`config.mk`:
```
export PLATFORM = ihp-sg13g2
export DESIGN_NAME = wavetable_reader
export DESIGN_NICKNAME = d
export VERILOG_FILES = /design/src/rtl/wave_pkg.sv /design/src/rtl/phase_accum.sv /design/src/rtl/wavetable_reader.sv
export SDC_FILE = /design/constraint.sdc
export NUM_CORES = 1
export LEC_CHECK = 0
export BUFFER_PORTS_ARGS = -buffer_cell sg13g2_buf_2
export CAP_MARGIN = 25
export CORE_MARGIN = 20
export CORE_UTILIZATION = 49
export DETAILED_ROUTE_END_ITERATION = 8
export HOLD_SLACK_MARGIN = 0.08
export PLACE_DENSITY = 0.72
export SLEW_MARGIN = 10
export SYNTH_ARGS = -nofsm -noshare
export SYNTH_HDL_FRONTEND = slang
export SYNTH_SLANG_ARGS = --single-unit
export TNS_END_PERCENT = 30
```
`constraint.sdc`:
```
create_clock -name clk_i -period 2.74 [get_ports clk_i]
set_clock_uncertainty 0.2 [all_clocks]
set_input_delay 0.685 -clock clk_i [delete_from_list [all_inputs] [get_ports clk_i]]
set_output_delay 0.685 -clock clk_i [all_outputs]
set_load 0.1 [all_outputs]
```
`src/rtl/wave_pkg.sv`:
```
// Shared types and constants for the wavetable reader voice front end.
package wave_pkg;

  typedef enum logic [1:0] {
    StIdle,
    StAddr,
    StData,
    StHold
  } wave_state_e;

  localparam int unsigned OverrunW = 8;

  // Table address width for a power-of-two table depth.
  function automatic int unsigned addr_width(input int unsigned depth);
    return $clog2(depth);
  endfunction

endpackage

```
`src/rtl/phase_accum.sv`:
```
// Phase accumulator: holds the oscillator phase, adds the tuning word on each
// accepted tick and exposes the top phase bits as the table address.
module phase_accum
  import wave_pkg::*;
#(
  parameter int unsigned PhaseW = 24,
  parameter int unsigned AddrW  = 9
) (
  input  logic              clk_i,
  input  logic              reset_ni,
  input  logic              advance_i,
  input  logic              sync_i,
  input  logic [PhaseW-1:0] ftw_i,
  output logic [AddrW-1:0]  addr_o
);

  logic [PhaseW-1:0] phase_q, phase_d;
  logic [PhaseW-1:0] base;

  // A sync on the same cycle as an advance makes the issued address use phase 0.
  assign base   = sync_i ? '0 : phase_q;
  assign addr_o = base[PhaseW-1 -: AddrW];

  always_comb begin
    phase_d = phase_q;
    if (advance_i) begin
      phase_d = base + ftw_i;
    end else if (sync_i) begin
      phase_d = '0;
    end
  end

  always_ff @(posedge clk_i or negedge reset_ni) begin
    if (!reset_ni) begin
      phase_q <= '0;
    end else begin
      phase_q <= phase_d;
    end
  end

endmodule

```
`src/rtl/wavetable_reader.sv`:
```
// Per-voice wavetable front end: issues phase-derived table addresses on
// sample ticks and streams the registered table data out over valid/ready.
module wavetable_reader
  import wave_pkg::*;
#(
  parameter int unsigned width_p       = 12,
  parameter int unsigned depth_p       = 512,
  parameter int unsigned phase_width_p = 24
) (
  input  logic                     clk_i,
  input  logic                     reset_ni,
  input  logic                     tick_i,
  input  logic                     enable_i,
  input  logic [phase_width_p-1:0] ftw_i,
  input  logic                     phase_sync_i,
  output logic [addr_width(depth_p)-1:0] addr_o,
  input  logic [width_p-1:0]       data_i,
  input  logic                     valid_i,
  output logic [width_p-1:0]       sample_o,
  output logic                     valid_o,
  input  logic                     ready_i,
  output logic [OverrunW-1:0]      overrun_count_o
);

  localparam int unsigned AddrW = addr_width(depth_p);

  wave_state_e         state_q, state_d;
  logic [AddrW-1:0]    addr_q, addr_d;
  logic [width_p-1:0]  sample_q, sample_d;
  logic                valid_q, valid_d;
  logic [OverrunW-1:0] ovr_q, ovr_d;

  logic             tick_en;
  logic             accept;
  logic             drop;
  logic [AddrW-1:0] phase_addr;

  assign tick_en = tick_i & enable_i;
  assign accept  = tick_en & ((state_q == StIdle) | ((state_q == StHold) & ready_i));
  assign drop    = tick_en & ~accept;

  phase_accum #(
    .PhaseW (phase_width_p),
    .AddrW  (AddrW)
  ) u_phase_accum (
    .clk_i     (clk_i),
    .reset_ni  (reset_ni),
    .advance_i (accept),
    .sync_i    (phase_sync_i),
    .ftw_i     (ftw_i),
    .addr_o    (phase_addr)
  );

  always_comb begin
    state_d  = state_q;
    sample_d = sample_q;
    valid_d  = valid_q;
    addr_d   = accept ? phase_addr : addr_q;
    ovr_d    = (drop && (ovr_q != '1)) ? ovr_q + OverrunW'(1) : ovr_q;

    unique case (state_q)
      StIdle: begin
        if (accept) begin
          state_d = StAddr;
        end
      end
      StAddr: begin
        state_d = StData;
      end
      StData: begin
        if (valid_i) begin
          sample_d = data_i;
          valid_d  = 1'b1;
          state_d  = StHold;
        end
      end
      StHold: begin
        if (ready_i) begin
          valid_d = 1'b0;
          state_d = accept ? StAddr : StIdle;
        end
      end
      default: state_d = StIdle;
    endcase
  end

  always_ff @(posedge clk_i or negedge reset_ni) begin
    if (!reset_ni) begin
      state_q  <= StIdle;
      addr_q   <= '0;
      sample_q <= '0;
      valid_q  <= 1'b0;
      ovr_q    <= '0;
    end else begin
      state_q  <= state_d;
      addr_q   <= addr_d;
      sample_q <= sample_d;
      valid_q  <= valid_d;
      ovr_q    <= ovr_d;
    end
  end

  assign addr_o          = addr_q;
  assign sample_o        = sample_q;
  assign valid_o         = valid_q;
  assign overrun_count_o = ovr_q;

endmodule

```
==> impl_metrics.csv, run 1 <==
group,metric,value,unit
cells_and_area,fin_cells,561,
floorplanning,coreArea,0.01350,sq mm
timing,final_hold_viol_count,0,
floorplanning,rows,30,
cells_and_area,syn_to_final_growth,9.992,%
detailed_routing,vias_per_cell,6.100,
cells_and_area,mostFrequentLayoutCells,"73 x buf_2, 56 x dfrbpq_1, 54 x o21ai_1",
clock_tree,clkTransAtPathRegs,0.05,ns
setup_path,cpPeakStageDelay,0.28,ns
floorplanning,initial_core_util,0.5179,
detailed_routing,dr_wl_metal3,5486,um
grt,grt_pass1_wl,21420,um
synth,synth_seq_cells,56,
timing,worst_pin_slew,0.3009,ns
timing,fin_crit,2.392,ns
setup_path,cp.arrival,2.29,ns
timing,drv_fanout,0,
clock_tree,cts_setup_buffers,0,
cells_and_area,layout-drive-gt1-share,0.1515,
placement,numPlacedInstances,552,
synth,yosys.cell_types.count,32,
clock_tree,cts_tree,"built",
cells_and_area,fillers,784,
grt,grt_max_degree,9,
placement,hpwl,10670,um
job,maxCapViolCount,0,
setup_path,critPathMaxFanout,8,
setup_path,cp.required,2.64,ns
grt,grtUsageTotal,0.07105,
synth,synth.cell_area,0.006991,sq mm
floorplanning,dieArea,0.02542,sq mm
min_path,hp-class,"reg -> reg",
synth,synth_top_cell_area_share,0.3924,
clock_tree,cts_made_buffers,9,
setup_path,cp_common_cell,"a221oi_1",
timing,final-setup-viol-count,0,
synth,ys_warn_count,1,
detailed_routing,drc,0,
timing,rsz0062_at_grt,"false",
timing,slew_viol_final,0,
setup_path,criticalPathCategory,"in -> reg",
timing,slew_headroom,0.8800,
detailed_routing,top_layer,"Metal4",
cells_and_area,nNetsFinal,606,
grt,grt_pass1_vias,3435,
clock_tree,h-tree-depth,3,
synth,synth_fp_nets,520,
timing,finalSetupTns,0,ns
synth,synth_top_area_cell,"dfrbpq_1",
floorplanning,die_h,159.4,um
clock_tree,clock-sinks,56,
clock_tree,cts_buffer_depth,2,
placement,place.gp.congestion,0.5098,
synth,synthCells,477,
synth,synth_area_leaders,"dfrbpq_1 39%, xnor2_1 7.1%, o21ai_1 7.0%",
setup_path,start_kind,"input port",
detailed_routing,drt-initial-drc-count,193,
detailed_routing,route.metal4.wl,266,um
clock_tree,cts_resized,0,
power,power.density,417.4,mW/mm^2
floorplanning,die_x,159.4,um
setup_path,end_kind,"register",
status,status,"finished clean",
grt,overflow,0,
synth,ys_seq_area_frac,0.3924,
detailed_routing,vias,3422,
cells_and_area,final_common_cell,"buf_2",
detailed_routing,drt_wl_total,13170,um
placement,numPortBuffers,72,
floorplanning,tapCellCount,0,
detailed_routing,routedWlPerCell,23.47,um
setup_path,slowest_stage,"a221oi_1",
synth,syn_area_per_cell,14.66,sq um
power,power.leakage,0.3938,uW
setup_path,path_cells,"buf_2 -> nand3_1 -> and3_1 -> a221oi_1 -> nor3_1 -> nor3_1 -> a221oi_1 -> nor3_2 -> a21o_1 -> a22oi_1 -> a221oi_1",
detailed_routing,dr.pass1.iters,4,
grt,antenna_found_initial,0,
clock_tree,holdBufCountCts,0,
clock_tree,clock_latency,0.23,ns
clock_tree,ctsRootBufferMaster,"buf_4",
cells_and_area,n_antenna_cell,0,
timing,timing.final.crit_share,0.8730,
detailed_routing,wirelength_metal2,7414,um
detailed_routing,antenna_left,0,
timing,max_freq,0.4181,GHz
power,ir_drop,0.01095,V
floorplanning,ios,73,
==> synthesized netlist by cell type <==
library cell  number
xnor2_1           34
xor2_1             7
and2_1            13
nor4_1             1
buf_2              4
dfrbpq_1          56
buf_1             22
nand4_1            5
a21oi_2            1
inv_2              1
inv_1             27
buf_8              3
nand3_1           12
buf_16             1
nand2_1           43
buf_4              2
nor2b_1            7
nand3b_1           2
and4_1             1
nand2b_1           3
a21o_1            17
and3_1             4
or2_1             10
nor3_2             1
a22oi_1           13
nor3_1            15
o21ai_1           54
or4_1              1
mux2_1            23
a21oi_1           28
nor2_1            52
a221oi_1          14
==> state kept, by name, summed over array words and instances (netlist names) <==
name / cells
u_phase_accum.phase_q: 24
overrun_count_o: 8
sample_o: 12
valid_o: 1
addr_o: 9
state_q: 2
==> per-layer routing <==
layer,up-vias,global-route usage
Metal1,1850,-
Metal2,1511,0.1886
Metal3,61,0.1052
Metal4,0,0.0003559
Metal5,-,0
==> cell type report <==
cell class / count / area, sq um / area share
Multi-Input combinational cell: 361 / 3752 / 0.4880
Sequential cell: 56 / 2743 / 0.3568
Timing Repair Buffer: 107 / 909.0 / 0.1182
Inverter: 28 / 154.2 / 0.02006
Clock buffer: 9 / 130.6 / 0.01699
==> logic make-up (layout without fill, tap and decap cells) <==
logic type	Yosys count	after routing	synth area share
multiplexers	23	23	0.05970
buffers and inverters	60	144	0.07086
AO/OA/AOI/OAI	127	127	0.1886
flip-flops	56	56	0.3924
AND/OR/NAND/NOR	170	170	0.2032
XOR/XNOR	41	41	0.08513
==> critical path: cells and delay by family <==
family,cells,cell delay (ns)
compound gates,5,0.81
simple gates,5,0.69
buf+inv,1,0.10
==> metrics by stage <==
| stage | cell area (sq um) | setup slack (ns) | total power [uW] | hold slack, ns | utilization |
|---|---|---|---|---|---|
| floorplan | 6991 | 0.3194 | 2658 | 0.09355 | - |
| global placement | 7559 | 0.1676 | 2914 | 0.07260 | 0.5599 |
| detailed placement | 7559 | 0.1210 | 2938 | 0.07622 | 0.5599 |
| CTS | 7689 | 0.3674 | 3238 | 0.09212 | 0.5696 |
| global route | 7689 | 0.2539 | 3364 | 0.1109 | 0.5696 |
| finish | 7689 | 0.3481 | 3210 | 0.08738 | 0.5696 |
==> path summary, 6_finish.rpt <==
kind / start / endpoint / slack [ns] / cells past startpoint
setup / recovery: ftw_i[11] / u_phase_accum.phase_q[23]$_DFF_PN0_ / 0.35 / 11
hold / removal: addr_o[1]$_DFFE_PN0P_ / addr_o[1]$_DFFE_PN0P_ / 0.09 / 2
setup reg to reg: u_phase_accum.phase_q[10]$_DFF_PN0_ / u_phase_accum.phase_q[23]$_DFF_PN0_ / 0.66 / 10
hold reg to reg: addr_o[1]$_DFFE_PN0P_ / addr_o[1]$_DFFE_PN0P_ / 0.09 / 2
max in group asynchronous: reset_ni / addr_o[4]$_DFFE_PN0P_ / 1.29 / 3
min in group asynchronous: reset_ni / u_phase_accum.phase_q[8]$_DFF_PN0_ / 0.49 / 1
==> power by group <==
| part | internal [uW] | switching [uW] | total, uW |
|---|---|---|---|
| registers | 1480 | 130 | 1610 |
| clock network | 122 | 176 | 298 |
| logic | 382 | 924 | 1310 |
| total | 1980 | 1230 | 3210 |
No activity file was read; power rests on OpenSTA's default activity.
==> run 2, diff against run 1 <==
--- a/config.mk
+++ b/config.mk
@@ -11,7 +11,7 @@
 export CORE_UTILIZATION = 49
 export DETAILED_ROUTE_END_ITERATION = 8
 export HOLD_SLACK_MARGIN = 0.08
-export PLACE_DENSITY = 0.72
+export PLACE_DENSITY = 0.74
 export SLEW_MARGIN = 10
 export SYNTH_ARGS = -nofsm -noshare
 export SYNTH_HDL_FRONTEND = slang
==> constraint.sdc (replaced) <==
create_clock -name clk_i -period 2.2 [get_ports clk_i]
set_clock_uncertainty 0.2 [all_clocks]
set_input_delay 0.55 -clock clk_i [delete_from_list [all_inputs] [get_ports clk_i]]
set_output_delay 0.55 -clock clk_i [all_outputs]
set_load 0.1 [all_outputs]
==> run 2 against run 1 <==
Compared with the run above: clock-buffer cell count unchanged; register-to-register slack got worse by 0.44 ns; flip-flop and latch count unchanged; largest cell class unchanged; critical path type unchanged.
==> impl_metrics.csv, run 2 (synthesized netlist as in run 1, its figures left out) <==
group,metric,value,unit
timing,slew_headroom,0.8596,
grt,overflow,0,
timing,max_freq,0.4727,GHz
power,power.density,494.5,mW/mm^2
setup_path,worst-path-stages,12,
clock_tree,cts_buffer_depth,2,
power,ir_drop,0.009776,V
cells_and_area,largest_register,"u_phase_accum.phase_q",
cells_and_area,syn_to_final_growth,18.01,%
clock_tree,cts_tree,"built",
setup_path,cp_common_cell,"a221oi_1",
detailed_routing,routedWlPerCell,22.72,um
job,maxCapViolCount,0,
cells_and_area,nNetsFinal,669,
timing,rsz0062_at_grt,"true",
grt,antenna_found_initial,0,
setup_path,cp.arrival,2.02,ns
timing,slew_viol_final,0,
power,total_power,4080,uW
clock_tree,h-tree-depth,3,
clock_tree,clock_latency,0.24,ns
cells_and_area,layout-drive-gt1-share,0.1538,
setup_path,critPathMaxFanout,4,
placement,numPlacedInstances,612,
timing,final-setup-viol-count,0,
setup_path,path_cells,"buf_2 -> buf_1 -> a21o_1 -> a221oi_1 -> and2_1 -> nor3_1 -> nor3_1 -> a221oi_1 -> nor3_2 -> a21o_1 -> a22oi_1 -> a221oi_1",
cells_and_area,fin_cells,624,
floorplanning,dieArea,0.02542,sq mm
min_path,hold_depth,2,
floorplanning,initial_core_util,0.5179,
grt,grt_pass1_vias,3764,
cells_and_area,final_common_cell,"buf_1",
detailed_routing,dr.pass1.iters,4,
cells_and_area,n_antenna_cell,0,
floorplanning,coreArea,0.01350,sq mm
clock_tree,clock-sinks,56,
clock_tree,clkTransAtPathRegs,0.06,ns
setup_path,cpPeakStageDelay,0.17,ns
timing,timing.final.crit_share,0.9616,
floorplanning,tapCellCount,0,
cells_and_area,postLayoutCellArea,0.008250,sq mm
cells_and_area,largest_reg_flops,24,
floorplanning,ios,73,
detailed_routing,vias,3709,
setup_path,start_kind,"input port",
detailed_routing,vias_per_cell,5.944,
power,power.leakage,0.3666,uW
cells_and_area,mostFrequentLayoutCells,"88 x buf_1, 77 x buf_2, 56 x dfrbpq_1",
timing,drv_fanout,0,
setup_path,end_kind,"register",
min_path,hp-class,"reg -> reg",
setup_path,criticalPathCategory,"in -> reg",
cells_and_area,fillers,743,
detailed_routing,drc,0,
detailed_routing,drt_wl_total,14180,um
placement,numPortBuffers,72,
clock_tree,cts_made_buffers,9,
floorplanning,die_x,159.4,um
floorplanning,rows,30,
setup_path,slowest_stage,"nor3_2",
setup_path,cp.required,2.10,ns
placement,placed_area,0.008032,sq mm
setup_path,cp_top_family,"compound AO/OA/AOI/OAI gates",
timing,fin_crit,2.115,ns
detailed_routing,antenna_left,0,
timing,final_hold_viol_count,0,
placement,hpwl,11560,um
placement,place.gp.congestion,0.5100,
status,status,"finished clean",
grt,grt_max_degree,9,
grt,grtUsageTotal,0.07723,
detailed_routing,drt-initial-drc-count,177,
setup_path,timing.critical_path.buf_inv,2,
cells_and_area,post-route-util,0.6112,
setup_path,r2r_cells,13,
grt,grt_pass1_wl,23220,um
clock_tree,ctsRootBufferMaster,"buf_4",
floorplanning,die_h,159.4,um
timing,worst_pin_slew,0.3519,ns
-- run 2: layout make-up --
cell class | count | area [sq um] | area share
multi-input combinational | 361 | 3763 | 0.4561
sequential | 56 | 2743 | 0.3325
timing repair buffer | 170 | 1459 | 0.1768
inverter | 28 | 154.2 | 0.01869
clock buffer | 9 | 130.6 | 0.01583
-- run 2: power by group --
group          switching (uW)  internal (uW)  total (uW)
Clock                     220            151         372
Combinational            1180            519        1700
Sequential                171           1840        2010
Total                    1570           2510        4080
-- run 2: repair_timing --
action,4_1_cts,5_1_grt
setup buffers,0,3
hold buffers,0,0
setup endpoints to repair,0,3
gates resized for setup,0,6
-- run 2: worst paths after layout --
check,start,to,slack (ns)
max in group asynchronous,reset_ni,u_phase_accum.phase_q[0]$_DFF_PN0_,0.94
hold reg to reg,addr_o[5]$_DFFE_PN0P_,addr_o[5]$_DFFE_PN0P_,0.09
min in group asynchronous,reset_ni,u_phase_accum.phase_q[8]$_DFF_PN0_,0.36
setup reg to reg,u_phase_accum.phase_q[4]$_DFF_PN0_,u_phase_accum.phase_q[20]$_DFF_PN0_,0.22
hold / removal,addr_o[5]$_DFFE_PN0P_,addr_o[5]$_DFFE_PN0P_,0.09
setup / recovery,ftw_i[10],u_phase_accum.phase_q[23]$_DFF_PN0_,0.08
-- run 2: per-layer routing --
layer   vias to the layer above  wire length [um]  global-route usage
Metal1                     1978                 -                   -
Metal2                     1634              8217              0.2114
Metal3                       95              5531              0.1086
Metal4                        2               422            0.001602
Metal5                        -                 4                   0
-- run 2: worst register-to-register path, stage by stage (launching register included) --
cell,delay [ns]
dfrbpq_1,0.24
o21ai_1,0.09
a221oi_1,0.20
a21o_1,0.17
nand4_1,0.11
buf_2,0.11
a221oi_1,0.14
buf_2,0.12
buf_1,0.07
a221oi_1,0.08
nor2_1,0.09
xnor2_1,0.07
nor2_1,0.08
xnor2_1,0.10
-- run 2: stage by stage --
step	setup WS, ns	setup TNS [ns]	hold slack, ns
detailed placement	-0.1592	-1.046	0.07882
global placement	-0.08822	-0.4371	0.07282
CTS	0.09215	0	0.09433
global route	-0.02269	-0.02822	0.1052
finish	0.08458	0	0.09054
floorplan	-0.04466	-0.07172	0.09355
==> run 3, diff against run 2 <==
--- a/config.mk
+++ b/config.mk
@@ -7,6 +7,7 @@
 export LEC_CHECK = 0
 export BUFFER_PORTS_ARGS = -buffer_cell sg13g2_buf_2
 export CAP_MARGIN = 25
+export CORE_ASPECT_RATIO = 0.75
 export CORE_MARGIN = 20
 export CORE_UTILIZATION = 49
 export DETAILED_ROUTE_END_ITERATION = 8
==> run 3 against run 2 <==
Compared with the run above: via count shrank 0.40%; utilization shrank 0.15 points; sequential power about the same; critical path depth increased by 1; setup slack improved by 0.019 ns; largest power group unchanged; flip-flop and latch count is the same; wire length grew 3.4%; hold slack improved by 0.0023 ns; power about the same; register-to-register slack better by 0.02 ns; first-iteration DRC count shrank 15%; final area is essentially flat.
==> impl_metrics.csv, run 3 (synthesized netlist as in run 1, its figures left out) <==
group,metric,value,unit
floorplanning,die_x,177.9,um
timing,drv_fanout,0,
detailed_routing,vias,3694,
cells_and_area,postLayoutCellArea,0.008254,sq mm
grt,grt_pass1_vias,3767,
detailed_routing,drc,0,
setup_path,criticalPathCategory,"in -> reg",
timing,rsz0062_at_grt,"true",
cells_and_area,final_common_cell,"buf_1",
power,power.leakage,0.3705,uW
clock_tree,holdBufCountCts,0,
timing,fin_crit,2.096,ns
cells_and_area,largest_register,"u_phase_accum.phase_q",
detailed_routing,drt-initial-drc-count,150,
setup_path,critPathMaxFanout,4,
clock_tree,cts_made_buffers,9,
min_path,hp-class,"reg -> reg",
cells_and_area,syn_to_final_growth,18.06,%
clock_tree,cts_tree,"built",
detailed_routing,antenna_left,0,
setup_path,end_kind,"register",
detailed_routing,routedWlPerCell,23.22,um
status,status,"finished clean",
placement,placed_area,0.008099,sq mm
clock_tree,ctsRootBufferMaster,"buf_4",
grt,antenna_found_initial,0,
timing,slew_viol_final,0,
cells_and_area,fillers,745,
timing,final_hold_viol_count,0,
placement,hpwl,12060,um
setup_path,cp.required,2.11,ns
cells_and_area,mostFrequentLayoutCells,"95 x buf_1, 80 x buf_2, 56 x dfrbpq_1",
floorplanning,coreArea,0.01354,sq mm
placement,place.gp.congestion,0.4772,
grt,grt_pass1_wl,23570,um
grt,grtUsageTotal,0.07938,
clock_tree,cts_buffer_depth,2,
floorplanning,initial_core_util,0.5163,
floorplanning,rows,26,
floorplanning,dieArea,0.02552,sq mm
cells_and_area,n_antenna_cell,0,
cells_and_area,largest_reg_flops,24,
timing,final-setup-viol-count,0,
clock_tree,clock_latency,0.24,ns
clock_tree,clkTransAtPathRegs,0.05,ns
cells_and_area,nNetsFinal,676,
setup_path,cp.arrival,2.01,ns
floorplanning,tapCellCount,0,
power,ir_drop,0.004749,V
floorplanning,die_h,143.4,um
timing,timing.hold.ws,0.09281,ns
detailed_routing,drt_wl_total,14650,um
job,maxCapViolCount,0,
timing,worst_pin_slew,0.2907,ns
timing,slew_headroom,0.8841,
grt,overflow,0,
detailed_routing,vias_per_cell,5.854,
detailed_routing,dr.pass1.iters,4,
grt,grt_max_degree,9,
setup_path,start_kind,"input port",
clock_tree,clock-sinks,56,
floorplanning,ios,73,
cells_and_area,layout-drive-gt1-share,0.1521,
timing,max_freq,0.4771,GHz
placement,numPortBuffers,72,
power,power.density,494.0,mW/mm^2
clock_tree,h-tree-depth,3,
timing,timing.final.crit_share,0.9527,
-- run 3: layout make-up --
type / count / area (sq um) / area share
inverter: 28 / 154.2 / 0.01869
multi-input combinational: 361 / 3763 / 0.4559
clock buffer: 9 / 130.6 / 0.01583
sequential: 56 / 2743 / 0.3324
timing repair buffer: 177 / 1462 / 0.1772
-- run 3: per-layer routing --
metal   wire [um]  share of wire  global-route usage  vias to the layer above
Metal2       7965           0.54              0.2070                     1622
Metal5          0              0                   0                        -
Metal3       6197           0.42              0.1207                       80
Metal4        489          0.033            0.001098                        0
Metal1          -              -                   -                     1992
-- run 3: worst max-delay path, stage by stage --
cell and delay [ns]:
buf_2 0.08, o21ai_1 0.07, a221oi_1 0.18, a21o_1 0.16, buf_1 0.08, nand4_1 0.11
buf_2 0.12, a22oi_1 0.11, o21ai_1 0.11, a221oi_1 0.18, xnor2_1 0.13, o21ai_1 0.08
o21ai_1 0.04
-- run 3: worst paths after layout --
check | start | to | slack, ns | cells past startpoint
setup / recovery | ftw_i[4] | u_phase_accum.phase_q[17]$_DFF_PN0_ | 0.10 | 13
hold / removal | addr_o[7]$_DFFE_PN0P_ | addr_o[7]$_DFFE_PN0P_ | 0.09 | 2
setup reg to reg | u_phase_accum.phase_q[4]$_DFF_PN0_ | u_phase_accum.phase_q[17]$_DFF_PN0_ | 0.24 | 12
hold reg to reg | addr_o[7]$_DFFE_PN0P_ | addr_o[7]$_DFFE_PN0P_ | 0.09 | 2
max in group asynchronous | reset_ni | sample_o[3]$_DFFE_PN0P_ | 0.93 | 3
min in group asynchronous | reset_ni | u_phase_accum.phase_q[7]$_DFF_PN0_ | 0.36 | 1
-- run 3: report_power, final --
part	switching (uW)	internal, uW
Combinational	1190	518
Clock	212	151
Sequential	168	1840
-- run 3: what timing repair did --
| action | 4_1_cts | 5_1_grt |
|---|---|---|
| resized for setup | 0 | 1 |
| setup buffers | 0 | 2 |
| setup endpoints to repair | 0 | 5 |
-- run 3: metrics by stage --
| stage | instances | setup slack, ns | TNS (ns) | utilization | power, uW |
|---|---|---|---|---|---|
| 3_5_place_dp | 620 | -0.1968 | -1.155 | 0.5982 | 3738 |
| 3_3_place_gp | 620 | -0.1080 | -0.5181 | 0.5982 | 3687 |
| 4_1_cts | 629 | 0.07573 | 0 | 0.6079 | 4105 |
| 2_1_floorplan | 477 | -0.04466 | -0.07172 | - | 3313 |
| 6_report | 631 | 0.1040 | 0 | 0.6096 | 4077 |
| 5_1_grt | 631 | -0.005982 | -0.006388 | 0.6096 | 4270 |
